===== src/rtl/if_id_queue.sv =====
// ============================================================================
// Module   : if_id_queue
// Brief    : IF/ID instruction-beat FIFO with valid/ready handshake and
//            redirect flush. Optional perf counters under IFQ_PERF_EN.
// Revision : 1.0 - initial release
// ============================================================================
`default_nettype none

module if_id_queue #(
    parameter int              DEPTH     = 4,
    parameter int              XLEN      = 32,
    parameter logic [XLEN-1:0] NOP_INSTR = 32'h00000013
) (
    input  logic                     clk,
    input  logic                     reset,
    input  logic                     in_valid,
    output logic                     in_ready,
    input  logic [XLEN-1:0]          in_pc,
    input  logic [XLEN-1:0]          in_instr,
    input  logic [XLEN-1:0]          in_pc_plus4,
    output logic                     out_valid,
    input  logic                     out_ready,
    output logic [XLEN-1:0]          out_pc,
    output logic [XLEN-1:0]          out_instr,
    output logic [XLEN-1:0]          out_pc_plus4,
    input  logic                     redirect,
    output logic [$clog2(DEPTH):0]   count,
    output logic                     full,
`ifdef IFQ_PERF_EN
    output logic [31:0]              perf_full_cycles,
    output logic [31:0]              perf_flushes,
`endif
    output logic                     empty
);

    localparam int AW = $clog2(DEPTH);
    localparam int CW = AW + 1;

    logic [XLEN-1:0] mem_pc_q    [DEPTH];
    logic [XLEN-1:0] mem_instr_q [DEPTH];
    logic [XLEN-1:0] mem_pc4_q   [DEPTH];

    logic [AW-1:0] rd_ptr_q, rd_ptr_d;
    logic [AW-1:0] wr_ptr_q, wr_ptr_d;
    logic [CW-1:0] count_q,  count_d;

    logic push;
    logic pop;

    assign full      = (count_q == CW'(DEPTH));
    assign empty     = (count_q == '0);
    assign in_ready  = !full;
    assign out_valid = !empty;
    assign count     = count_q;

    // A redirect cancels any handshake in the same cycle.
    assign push = in_valid  && in_ready  && !redirect;
    assign pop  = out_valid && out_ready && !redirect;

    always_comb begin
        rd_ptr_d = rd_ptr_q;
        wr_ptr_d = wr_ptr_q;
        count_d  = count_q;
        if (redirect) begin
            rd_ptr_d = '0;
            wr_ptr_d = '0;
            count_d  = '0;
        end else begin
            if (push) wr_ptr_d = wr_ptr_q + 1'b1;
            if (pop)  rd_ptr_d = rd_ptr_q + 1'b1;
            if (push && !pop)      count_d = count_q + 1'b1;
            else if (pop && !push) count_d = count_q - 1'b1;
        end
    end

    always_ff @(posedge clk) begin
        if (!reset) begin
            rd_ptr_q <= '0;
            wr_ptr_q <= '0;
            count_q  <= '0;
        end else begin
            rd_ptr_q <= rd_ptr_d;
            wr_ptr_q <= wr_ptr_d;
            count_q  <= count_d;
        end
    end

    // Storage needs no reset: the head is masked by empty.
    always_ff @(posedge clk) begin
        if (reset && push) begin
            mem_pc_q[wr_ptr_q]    <= in_pc;
            mem_instr_q[wr_ptr_q] <= in_instr;
            mem_pc4_q[wr_ptr_q]   <= in_pc_plus4;
        end
    end

    assign out_pc       = empty ? '0        : mem_pc_q[rd_ptr_q];
    assign out_instr    = empty ? NOP_INSTR : mem_instr_q[rd_ptr_q];
    assign out_pc_plus4 = empty ? '0        : mem_pc4_q[rd_ptr_q];

`ifdef IFQ_PERF_EN
    logic [31:0] perf_full_q;
    logic [31:0] perf_flush_q;

    always_ff @(posedge clk) begin
        if (!reset) begin
            perf_full_q  <= '0;
            perf_flush_q <= '0;
        end else begin
            if (full && in_valid && (perf_full_q != '1))
                perf_full_q <= perf_full_q + 32'd1;
            if (redirect && (perf_flush_q != '1))
                perf_flush_q <= perf_flush_q + 32'd1;
        end
    end

    assign perf_full_cycles = perf_full_q;
    assign perf_flushes     = perf_flush_q;
`endif

endmodule

`default_nettype wire


===== config.mk =====
export PLATFORM = ihp-sg13g2
export DESIGN_NAME = if_id_queue
export DESIGN_NICKNAME = d
export VERILOG_FILES = /design/src/rtl/if_id_queue.sv
export SDC_FILE = /design/constraint.sdc
export NUM_CORES = 1
export LEC_CHECK = 0
export BUFFER_PORTS_ARGS = -buffer_cell sg13g2_buf_2
export CORE_AREA = 20 20 328 208
export CTS_CLUSTER_SIZE = 5
export DETAILED_ROUTE_END_ITERATION = 10
export DIE_AREA = 0 0 348 228
export PLACE_DENSITY = 0.83
export REMOVE_ABC_BUFFERS = 1
export SETUP_SLACK_MARGIN = 0.3
export SKIP_LAST_GASP = 1
export SYNTH_ARGS = -nofsm -noshare
export SYNTH_HDL_FRONTEND = slang
export SYNTH_SLANG_ARGS = --single-unit

===== constraint.sdc =====
create_clock -name clk -period 1.4 [get_ports clk]
set_clock_uncertainty 0.15 [all_clocks]
set_input_delay 0.07 -clock clk [delete_from_list [all_inputs] [get_ports clk]]
set_output_delay 0.07 -clock clk [all_outputs]
set_load 0.01 [all_outputs]

===== ihp-sg13g2_excerpts/config.mk =====
# Some lines of ihp-sg13g2/config.mk
# The design's config.mk overrides what is set with ?=.
export DONT_USE_CELLS += \
sg13g2_lgcp_1 \
sg13g2_sighold \
sg13g2_slgcp_1 \
sg13g2_dfrbp_2
export MIN_ROUTING_LAYER    ?= Metal2
export MAX_ROUTING_LAYER    ?= Metal5

===== ihp-sg13g2_excerpts/tech.lef =====
# Some lines of ihp-sg13g2/lef/sg13g2_tech.lef
LAYER Metal1
  TYPE ROUTING ;
  DIRECTION HORIZONTAL ;
  PITCH 0.42 ;
  WIDTH 0.16 ;
END Metal1
LAYER Metal2
  TYPE ROUTING ;
  DIRECTION VERTICAL ;
  PITCH 0.48 ;
  WIDTH 0.20 ;
END Metal2
LAYER Metal3
  TYPE ROUTING ;
  DIRECTION HORIZONTAL ;
  PITCH 0.42 ;
  WIDTH 0.20 ;
END Metal3
LAYER Metal4
  TYPE ROUTING ;
  DIRECTION VERTICAL ;
  PITCH 0.48 ;
  WIDTH 0.20 ;
END Metal4
LAYER Metal5
  TYPE ROUTING ;
  DIRECTION HORIZONTAL ;
  PITCH 0.42 ;
  WIDTH 0.20 ;
END Metal5
# Some lines of ihp-sg13g2/lef/sg13g2_stdcell.lef
SITE CoreSite
  CLASS CORE ;
  SIZE 0.48 BY 3.78 ;
END CoreSite

===== ihp-sg13g2_excerpts/setRC.tcl =====
# Some lines of ihp-sg13g2/setRC.tcl
# Resistance in kohm and capacitance in pF, per um of wire. Final timing uses extracted values instead.
set_layer_rc -layer Metal2 -resistance 2.53519E-03 -capacitance 1.69121E-04
set_layer_rc -layer Metal3 -resistance 1.54329E-03 -capacitance 1.82832E-04
set_layer_rc -layer Metal4 -resistance 6.31424E-04 -capacitance 1.66454E-04
set_layer_rc -layer Metal5 -resistance 6.84051E-04 -capacitance 8.57431E-05
set_wire_rc -signal -resistance 2.07259E-03 -capacitance 1.73072E-04
set_wire_rc -clock -resistance 2.48603E-03 -capacitance 1.44812E-04

===== ihp-sg13g2_excerpts/cells.lib =====
/* Excerpt of the cell library that the flow read, with its values unchanged. Cells: for some kinds
   of gate, the type with the most total area after synthesis (run 1). Some cells of the worst setup
   path after synthesis (run 1) are included. Delay tables are given for some arcs of that path.
   Everything else is left out. */
/* ihp-sg13g2/lib/sg13g2_stdcell_typ_1p20V_25C.lib */
library (sg13g2_stdcell_typ_1p20V_25C) {
  delay_model : table_lookup;
  capacitive_load_unit (1,pf);
  leakage_power_unit : "1pW";
  time_unit : "1ns";
  voltage_unit : "1V";
  nom_temperature : 25;
  nom_voltage : 1.2;
  operating_conditions (sg13g2_stdcell_typ_1p20V_25C) {
    process : 1;
    temperature : 25;
    voltage : 1.2;
  }
  lu_table_template (TIMING_DELAY_7x7ds1) {
    variable_1 : input_net_transition;
    variable_2 : total_output_net_capacitance;
  }
  cell (sg13g2_and2_1) {
    area : 9.072;
    cell_leakage_power : 137.61;
    pin (X) {
      direction : "output";
      function : "(A*B)";
    }
    pin (A) {
      direction : "input";
      capacitance : 0.00254256;
      rise_capacitance : 0.00254437;
      fall_capacitance : 0.00254074;
    }
    pin (B) {
      direction : "input";
      capacitance : 0.00253612;
      rise_capacitance : 0.0025895;
      fall_capacitance : 0.00248274;
    }
  }
  cell (sg13g2_buf_8) {
    area : 23.5872;
    pin (X) {
      direction : "output";
      function : "A";
      timing () {
        related_pin : "A";
        timing_sense : positive_unate;
        timing_type : combinational;
        cell_fall (TIMING_DELAY_7x7ds1) {
          index_1 ("0.0186, 0.0966, 0.174, 0.3294, 0.6408, 1.263, 2.5074");
          index_2 ("0.001, 0.1872, 0.312, 0.5184, 0.864, 1.44, 2.4");
          values ( \
            "0.0630408, 0.128584, 0.164302, 0.222447, 0.319423, 0.480942, 0.749679", \
            "0.100198, 0.166951, 0.202729, 0.260967, 0.357986, 0.519298, 0.787991", \
            "0.124937, 0.193854, 0.229647, 0.287936, 0.384826, 0.546217, 0.814808", \
            "0.160674, 0.234479, 0.270332, 0.328381, 0.425315, 0.58644, 0.855168", \
            "0.209615, 0.292884, 0.329405, 0.386781, 0.483137, 0.643491, 0.912004", \
            "0.270826, 0.368124, 0.405768, 0.465241, 0.5607, 0.720198, 0.98756", \
            "0.347584, 0.465706, 0.509064, 0.569767, 0.666411, 0.82741, 1.09411" \
          );
        }
      }
    }
    pin (A) {
      direction : "input";
      capacitance : 0.00856578;
      rise_capacitance : 0.00870885;
      fall_capacitance : 0.00842272;
    }
  }
  cell (sg13g2_dfrbpq_1) {
    area : 48.9888;
    cell_leakage_power : 510.516;
    pin (Q) {
      direction : "output";
      function : "IQ";
    }
    pin (CLK) {
      direction : "input";
      capacitance : 0.00276968;
      rise_capacitance : 0.00296935;
      fall_capacitance : 0.00253673;
    }
    pin (D) {
      direction : "input";
      capacitance : 0.00141962;
      rise_capacitance : 0.00140953;
      fall_capacitance : 0.00142972;
    }
    pin (RESET_B) {
      direction : "input";
      capacitance : 0.00508666;
      rise_capacitance : 0.00509659;
      fall_capacitance : 0.00507838;
    }
    ff (IQ,IQN) {
      clear : "RESET_B'";
      clocked_on : "CLK";
      next_state : "D";
    }
  }
  cell (sg13g2_mux2_1) {
    area : 18.144;
    cell_leakage_power : 246.339;
    pin (X) {
      direction : "output";
      function : "(!S*A0)+(S*A1)";
    }
    pin (A0) {
      direction : "input";
      capacitance : 0.00278055;
      rise_capacitance : 0.00282301;
      fall_capacitance : 0.00273808;
    }
    pin (A1) {
      direction : "input";
      capacitance : 0.00288461;
      rise_capacitance : 0.0029269;
      fall_capacitance : 0.00284232;
    }
    pin (S) {
      direction : "input";
      capacitance : 0.00505031;
      rise_capacitance : 0.00509659;
      fall_capacitance : 0.00500403;
    }
  }
  cell (sg13g2_nor2_1) {
    area : 7.2576;
    pin (Y) {
      direction : "output";
      function : "!(A+B)";
      timing () {
        related_pin : "B";
        timing_sense : negative_unate;
        timing_type : combinational;
        cell_rise (TIMING_DELAY_7x7ds1) {
          index_1 ("0.0186, 0.0966, 0.174, 0.3294, 0.6408, 1.263, 2.5074");
          index_2 ("0.001, 0.0234, 0.039, 0.0648, 0.108, 0.18, 0.3");
          values ( \
            "0.0354437, 0.167884, 0.257977, 0.406183, 0.654438, 1.06774, 1.75696", \
            "0.0583183, 0.203188, 0.293381, 0.442158, 0.690831, 1.10461, 1.79402", \
            "0.0706742, 0.236449, 0.327929, 0.476635, 0.725244, 1.14, 1.82824", \
            "0.0875366, 0.294866, 0.395804, 0.54924, 0.798443, 1.21217, 1.90141", \
            "0.110238, 0.382659, 0.507416, 0.682432, 0.944948, 1.36212, 2.05097", \
            "0.139966, 0.503209, 0.664244, 0.885028, 1.19355, 1.64636, 2.34522", \
            "0.178398, 0.659607, 0.878351, 1.16965, 1.5666, 2.11326, 2.89652" \
          );
        }
      }
    }
    pin (A) {
      direction : "input";
      capacitance : 0.00304068;
      rise_capacitance : 0.00301218;
      fall_capacitance : 0.00306918;
    }
    pin (B) {
      direction : "input";
      capacitance : 0.00291906;
      rise_capacitance : 0.00299277;
      fall_capacitance : 0.00284534;
    }
  }
}

Use of the excerpt's cells after synthesis (run 1)
{"cell_type": "dfrbpq_1", "count": 393, "area_um2": 19252.6}
{"cell_type": "mux2_1", "count": 385, "area_um2": 6985.4}
{"cell_type": "and2_1", "count": 94, "area_um2": 852.8}
{"cell_type": "buf_8", "count": 20, "area_um2": 471.7}
{"cell_type": "nor2_1", "count": 8, "area_um2": 58.1}
{"cell_type": "other types (26)", "count": 201, "area_um2": 5073.1}
{"cell_type": "all cells", "count": 1101, "area_um2": 32693.7}

Slew, load and delay along the worst setup path after synthesis (run 1)
OpenSTA, ideal clock, no wires.
{"block": "synth_path_start", "kind": "reg-to-reg", "launch_clk_at_ns": 0.0000}
{"cell_type": "dfrbpq_1", "pins": "CLK->Q", "edges": "rise->fall", "input_transition_ns": 0.0000, "load_cap_pF": 0.0184, "arc_delay_ns": 0.1879}
{"cell_type": "buf_8", "pins": "A->X", "edges": "fall->fall", "input_transition_ns": 0.0644, "load_cap_pF": 0.0245, "arc_delay_ns": 0.0932}
{"cell_type": "nand2b_2", "pins": "A_N->Y", "edges": "fall->fall", "input_transition_ns": 0.0263, "load_cap_pF": 0.0060, "arc_delay_ns": 0.0993}
{"cell_type": "nor2_1", "pins": "B->Y", "edges": "fall->rise", "input_transition_ns": 0.0344, "load_cap_pF": 0.0129, "arc_delay_ns": 0.1119}
{"cell_type": "inv_1", "pins": "A->Y", "edges": "rise->fall", "input_transition_ns": 0.1248, "load_cap_pF": 0.0129, "arc_delay_ns": 0.0897}
{"cell_type": "nand4_1", "pins": "C->Y", "edges": "fall->rise", "input_transition_ns": 0.0648, "load_cap_pF": 0.0039, "arc_delay_ns": 0.0611}
{"cell_type": "buf_4", "pins": "A->X", "edges": "rise->rise", "input_transition_ns": 0.0461, "load_cap_pF": 0.0280, "arc_delay_ns": 0.1077}
{"cell_type": "buf_8", "pins": "A->X", "edges": "rise->rise", "input_transition_ns": 0.0457, "load_cap_pF": 0.0654, "arc_delay_ns": 0.0943}
{"cell_type": "buf_8", "pins": "A->X", "edges": "rise->rise", "input_transition_ns": 0.0465, "load_cap_pF": 0.0510, "arc_delay_ns": 0.0890}
{"cell_type": "mux2_1", "pins": "S->X", "edges": "rise->fall", "input_transition_ns": 0.0396, "load_cap_pF": 0.0014, "arc_delay_ns": 0.1489}
{"block": "synth_path_end", "arrival_ns": 1.0832, "required_time_ns": 1.1283, "path_slack_ns": 0.0451}

==> impl_metrics.env, run 1 <==
export IMPL_path_depth=7
export IMPL_wl_per_cell_um=33.7
export IMPL_clock_path_buffers=3
export IMPL_outcome="finished with violations"
export IMPL_slew_headroom_pct=91.2
export IMPL_drt_iter0_markers=493
export IMPL_worst_setup_path_end_kind="primary output"
export IMPL_path_delay_family="buffers and inverters"
export IMPL_clk_pin_slew_worst_paths_ns=0.02
export IMPL_die_y_um=228
export IMPL_max_stage_delay_ns=0.21
export IMPL_cts_max_level=4
export IMPL_place_area_um2=38100
export IMPL_vias=11600
export IMPL_core_um2=57000
export IMPL_rows=49
export IMPL_path_class="flop to primary output"
export IMPL_synth_top_area_share_pct=58.9
export IMPL_p_int_uw=28400
export IMPL_worstPathMaxFanout=8
export IMPL_mostFrequentLayoutCells="393 x tiehi, 388 x dfrbpq_1, 385 x mux2_1, 225 x buf_2, 132 x buf_16"
export IMPL_switching_share_pct=16.0
export IMPL_port_buffers=203
export IMPL_syn_instance_count=1101
export IMPL_p_leak_uw=1.20
export IMPL_antenna_found_initial=0
export IMPL_grt_pass1_vias=12900
export IMPL_clock_sinks=393
export IMPL_cts_made_buffers=96
export IMPL_slowest_stage="or3_2"
export IMPL_final_common_cell="tiehi"
export IMPL_setup_ws_ns=-0.0941
export IMPL_die_w_um=348
export IMPL_wl_metal2_um=38500
export IMPL_fin_util_pct=81.1
export IMPL_highest_layer="Metal5"
export IMPL_netlist_area_um2=32700
export IMPL_viasPerCell=5.73
export IMPL_finalWirelength_um=68000
export IMPL_pwr_share_clk_pct=41.8
export IMPL_fmax_mhz=669
export IMPL_n_antenna_cell=0
export IMPL_drv_fanout=1
export IMPL_maxCapViolations=0
export IMPL_wl_metal4_um=1500
export IMPL_powerDensity_nw_per_um2=730
export IMPL_synth_largest_area_cell="dfrbpq_1"
export IMPL_drtPass1Iterations=4
export IMPL_period_minus_slack_ns=1.49
export IMPL_grt_max_degree=17
export IMPL_overflow=0
export IMPL_violations="max-fanout violations, negative setup slack"
export IMPL_r2r_cells=8
export IMPL_synth_area_leaders="dfrbpq_1 59%, mux2_1 21%, mux4_1 11%, and2_1 2.6%, buf_8 1.4%"
export IMPL_drive_gt1_share_pct=23.3
export IMPL_seqPwrFrac_pct=51.5
export IMPL_grt_usage_pct=10.7
export IMPL_power_frac_comb_pct=6.7
export IMPL_synthFlopType="dfrbpq_1"
export IMPL_rsz0062_at_grt="true"
export IMPL_crit_path_start_kind="flop"
export IMPL_ys_types=31
export IMPL_worstPathArrival_ns=1.27
export IMPL_dieArea_um2=79300
export IMPL_cp_common_cell="buf_8"
export IMPL_ys_seq_area_share_pct=58.9
export IMPL_post_place_ws_ns=-0.0891
export IMPL_synth_seq_cells=393
export IMPL_stdcell_area_um2=46200
export IMPL_finalHoldViolCount=0
export IMPL_cts_hold_buffers=99
export IMPL_tns_ns=-7.21
export IMPL_initial_core_util_pct=57.4
export IMPL_syn_to_final_growth_pct=41.4
export IMPL_root_buffer="buf_16"
export IMPL_tapCellCount=0
export IMPL_cts_tree="done"
export IMPL_final_period_utilization_pct=107
export IMPL_clock_latency_ns=0.32
export IMPL_power_switching_uw=5400
export IMPL_grt_pass1_wl_um=99500
export IMPL_wl_metal3_um=27900
export IMPL_place_gp_congestion=0.532
export IMPL_critPathBufInv=5
export IMPL_worstHoldPathType="primary input to flop"
export IMPL_detail_route_antenna_nets=0
export IMPL_drc=0
export IMPL_cp_cell_sequence="buf_8 -> or3_2 -> buf_8 -> buf_4 -> buf_1 -> and2_1 -> buf_2"
export IMPL_syn_avg_cell_area_um2=29.7
export IMPL_ios=204
export IMPL_tightest_slew_ns=0.222
export IMPL_report_final_slew_viol_count=0
export IMPL_peakVddDrop_uv=11500
export IMPL_required_ns=1.18
export IMPL_holdPathStages=6
export IMPL_dp_hpwl_um=44500
export IMPL_setup_viol=267
export IMPL_ys_warn_count=1
export IMPL_nets=2117
## what timing repair did
item | in CTS | in global routing
pin swaps | 5 | 12
hold endpoints to repair | 389 | 1
gates resized for setup | 121 | 65
setup endpoints to repair | 491 | 493
setup buffers | 21 | 28
## routing by layer
metal,up-vias,GRT usage [%]
Metal1,5919,-
Metal5,-,0
Metal2,5433,27.2
Metal4,4,0.347
Metal3,196,16.6
## synth_stat cells (3+ instances only)
| master | instances |
|---|---|
| dfrbpq_1 | 393 |
| mux2_1 | 385 |
| o21ai_1 | 3 |
| nor2b_1 | 3 |
| buf_16 | 10 |
| nor2_1 | 8 |
| buf_8 | 20 |
| mux4_1 | 96 |
| buf_4 | 15 |
| nand2b_1 | 3 |
| or2_1 | 3 |
| nand3b_1 | 4 |
| a21oi_1 | 4 |
| buf_2 | 15 |
| buf_1 | 23 |
| xor2_1 | 3 |
| inv_1 | 4 |
| and2_1 | 94 |
## tightest hold or removal path, stage by stage
cell and delay (ns):
buf_2 0.09, nand3b_1 0.06, a21oi_2 0.04, buf_1 0.07, xnor2_1 0.10, nor2_1 0.04
## power by group through the flow
| stage | registers (uW) | logic, uW | clock network, uW |
|---|---|---|---|
| detailed placement | 17400 | 1920 | 0 |
| global route | 17500 | 2430 | 14600 |
| global placement | 17400 | 1870 | 0 |
| finish | 17400 | 2260 | 14100 |
| floorplan | 17200 | 1520 | 0 |
| CTS | 17300 | 2170 | 14100 |
## registers in the layout, summed over array words and instances, names as in the netlist, named ones only
signal	flops
count	3
mem_instr_q	128
mem_pc4_q	128
mem_pc_q	128
rd_ptr_q	2
wr_ptr_q	2
## path summary, 6_finish.rpt
| check | startpoint | slack, ns | to |
|---|---|---|---|
| max reg2reg | count[1] | -0.06 | mem_instr_q[0][29] |
| max | count[0] | -0.09 | out_instr[16] |
| min reg2reg | mem_pc4_q[3][25] | 0.16 | mem_pc4_q[3][25] |
| min | in_valid | 0.04 | wr_ptr_q[1] |
## through the flow
stage / power (uW) / cells / hold WS [ns]
floorplan: 18800 / 1410 / 0.0492
global placement: 19200 / 1769 / 0.135
detailed placement: 19400 / 1770 / 0.138
CTS: 33700 / 1988 / -0.107
global route: 34500 / 2016 / 0.0381
finish: 33800 / 2016 / 0.0448
## final cells by class
type                    instances  area (um2)
flip-flops and latches        393       19300
multi-input cells             620       12000
fillers                      1666       10800
repair buffers                508        7710
clock buffers                  97        4400
tie cells                     393        2850
inverters                       4        25.4
clock inverters                 1        7.26
## kinds of logic (layout without fill, tap and decap cells)
kind of cell | count (synthesis) | after routing | synth area share (%)
AOI/OAI and AO/OA | 8 | 8 | 0.239
xor gates and xnor gates | 4 | 4 | 0.178
buffers and inverters | 87 | 610 | 4.49
DFF | 393 | 393 | 58.9
muxes | 481 | 481 | 32.6
other | 1 | 393 | 0.0222
and+or+nand+nor | 127 | 127 | 3.63
Power figures use the tool's default switching activity.
==> run 2, diff against run 1 <==
--- a/config.mk
+++ b/config.mk
@@ -6,11 +6,12 @@
 export NUM_CORES = 1
 export LEC_CHECK = 0
 export BUFFER_PORTS_ARGS = -buffer_cell sg13g2_buf_2
-export CORE_AREA = 20 20 328 208
+export CORE_AREA = 25 25 330 212
+export CTS_BUF_LIST = sg13g2_buf_2 sg13g2_buf_4 sg13g2_buf_8
 export CTS_CLUSTER_SIZE = 5
 export DETAILED_ROUTE_END_ITERATION = 10
-export DIE_AREA = 0 0 348 228
-export PLACE_DENSITY = 0.83
+export DIE_AREA = 0 0 355 237
+export PLACE_DENSITY = 0.84
 export REMOVE_ABC_BUFFERS = 1
 export SETUP_SLACK_MARGIN = 0.3
 export SKIP_LAST_GASP = 1
==> run 2 against run 1 <==
Net effect:
- the flow still finishes with violations (max-fanout violations, negative setup slack)
- worst hold slack improved by 0.017 ns
- cell area fell by 3.5%
- maximum frequency fell by 5.1%
- via count fell by 0.90%
- wire length fell by 2.9%
- clock power fell by 41%
- combinational power barely moved
- die area rose by 6.0%
- sequential power barely moved
- utilization fell by 2.0 points
- count of clock-buffer cells in the layout did not move
- critical path type is now flop to flop
- critical endpoint is now mem_pc_q[3][5]
==> impl_metrics.env, run 2 (synthesized netlist as in run 1, its figures left out) <==
export IMPL_grt_usage_pct=9.93
export IMPL_drv_fanout=1
export IMPL_clock_sinks=393
export IMPL_grt_pass1_vias=12900
export IMPL_grt_pass1_wl_um=97600
export IMPL_clock_latency_ns=0.35
export IMPL_dieArea_um2=84100
export IMPL_seqPwrFrac_pct=62.2
export IMPL_antenna_found_initial=0
export IMPL_powerDensity_nw_per_um2=625
export IMPL_report_final_slew_viol_count=0
export IMPL_finalHoldViolCount=0
export IMPL_required_ns=1.47
export IMPL_pwr_share_clk_pct=29.7
export IMPL_p_leak_uw=1.21
export IMPL_power_switching_uw=4450
export IMPL_outcome="finished with violations"
export IMPL_drc=0
export IMPL_r2r_cells=9
export IMPL_dp_hpwl_um=44900
export IMPL_path_class="flop to flop"
export IMPL_period_minus_slack_ns=1.57
export IMPL_overflow=0
export IMPL_fmax_mhz=635
export IMPL_root_buffer="buf_8"
export IMPL_worstHoldPathType="primary input to flop"
export IMPL_post_place_ws_ns=-0.0529
export IMPL_holdWs_ns=0.0613
export IMPL_dp_cells=1764
export IMPL_r2r_slack_ns=-0.17
export IMPL_ff_latch_area_um2=19300
export IMPL_maxCapViolations=0
export IMPL_vias=11400
export IMPL_drive_gt1_share_pct=23.4
export IMPL_drt_iter0_markers=524
export IMPL_endpoint="mem_pc_q[3][5]"
export IMPL_n_fill_cell=1784
export IMPL_cts_made_buffers=96
export IMPL_power_frac_comb_pct=8.1
export IMPL_n_antenna_cell=0
export IMPL_core_um2=56400
export IMPL_viasPerCell=5.68
export IMPL_wl_per_cell_um=32.7
export IMPL_ios=204
export IMPL_clock_path_buffers=3
export IMPL_p_int_uw=23400
export IMPL_rsz0062_at_grt="true"
export IMPL_final_common_cell="tiehi"
export IMPL_rows=49
export IMPL_syn_to_final_growth_pct=36.5
export IMPL_worstSetupStartpoint="count[1]"
export IMPL_mostFrequentLayoutCells="393 x tiehi, 388 x dfrbpq_1, 385 x mux2_1, 221 x buf_2, 168 x buf_8"
export IMPL_wl_metal4_um=942
export IMPL_peakVddDrop_uv=9530
export IMPL_reg_top3="mem_instr_q (128), mem_pc4_q (128), mem_pc_q (128)"
export IMPL_setup_ws_ns=-0.174
export IMPL_grt_max_degree=17
export IMPL_drtPass1Iterations=4
export IMPL_die_w_um=355
export IMPL_nets=2118
export IMPL_wl_metal3_um=28400
export IMPL_multi_input_area_um2=12000
export IMPL_wl_metal2_um=36700
export IMPL_r2r_start="count[1]"
export IMPL_slew_headroom_pct=89.8
export IMPL_finalNonFillerCells=2017
export IMPL_port_buffers=203
export IMPL_worstPathMaxFanout=8
export IMPL_clk_pin_slew_worst_paths_ns=0.03
export IMPL_place_gp_congestion=0.529
export IMPL_worst_setup_path_end_kind="flop"
export IMPL_timing_rr_end="mem_pc_q[3][5]"
export IMPL_initial_core_util_pct=58.0
export IMPL_violations="max-fanout violations, negative setup slack"
export IMPL_final_period_utilization_pct=112
export IMPL_tapCellCount=0
export IMPL_cts_max_level=4
export IMPL_finalWirelength_um=66000
export IMPL_worstPathArrival_ns=1.65
export IMPL_tightest_slew_ns=0.255
export IMPL_switching_share_pct=16.0
export IMPL_detail_route_antenna_nets=0
export IMPL_die_y_um=237
export IMPL_setup_viol=383
export IMPL_cts_tree="done"
export IMPL_fin_util_pct=79.2
export IMPL_crit_path_start_kind="flop"
## run 2: through the flow
stage	instance area [um2]	power [uW]	TNS, ns
floorplan	34100	18800	-1336.16
global placement	38400	19200	-0.102
global route	44600	28600	-68.94
detailed placement	38400	19300	-1.58
CTS	44100	27800	-16.21
finish	44600	27900	-44.95
## run 2: cell type report
| class | count | area share [%] |
|---|---|---|
| repair buffers | 509 | 18.4 |
| tie cells | 393 | 6.39 |
| clock buffers | 97 | 5.13 |
| clock inverters | 1 | 0.0163 |
| flip-flops and latches | 393 | 43.2 |
| inverters | 4 | 0.0691 |
| multi-input cells | 620 | 26.9 |
## run 2: per-layer routing
layer	vias to the layer above	GRT usage, %	share of wire, %
Metal5	-	0	0
Metal4	0	0.174	1.4
Metal3	120	15.9	43
Metal2	5405	24.6	56
Metal1	5923	-	-
## run 2: how the worst min path moves through the flow
stage | depth (start not counted) | startpoint | slack [ns] | end
after floorplan | 1 | in_instr[0] | 0.05 | mem_instr_q[0][0]
after global placement | 2 | in_pc[12] | 0.14 | mem_pc_q[3][12]
after detailed placement | 2 | in_pc_plus4[8] | 0.14 | mem_pc4_q[1][8]
after CTS | 6 | in_valid | -0.05 | wr_ptr_q[1]
after global routing | 6 | in_valid | 0.06 | count[0]
final | 7 | in_valid | 0.06 | wr_ptr_q[1]
## run 2: power groups by stage
stage	logic [uW]	clock network [uW]	registers, uW
detailed placement	1920	0	17400
CTS	2190	8290	17300
global route	2430	8790	17400
floorplan	1520	0	17200
global placement	1870	0	17400
finish	2270	8280	17300
## run 2: what timing repair did
item	CTS	global route
endpoints found under the hold margin	393	0
setup endpoints to repair	492	495
resized for setup	143	44
pin swaps	8	6
setup buffers	34	22
hold buffers	99	0
## run 2: critical path, cell delays in order, from the launching register on
cell	delay (ns)
dfrbpq_2	0.20
buf_8	0.08
buf_1	0.09
buf_8	0.08
o21ai_1	0.14
nor3_2	0.22
buf_8	0.15
buf_2	0.10
buf_16	0.08
mux2_1	0.17
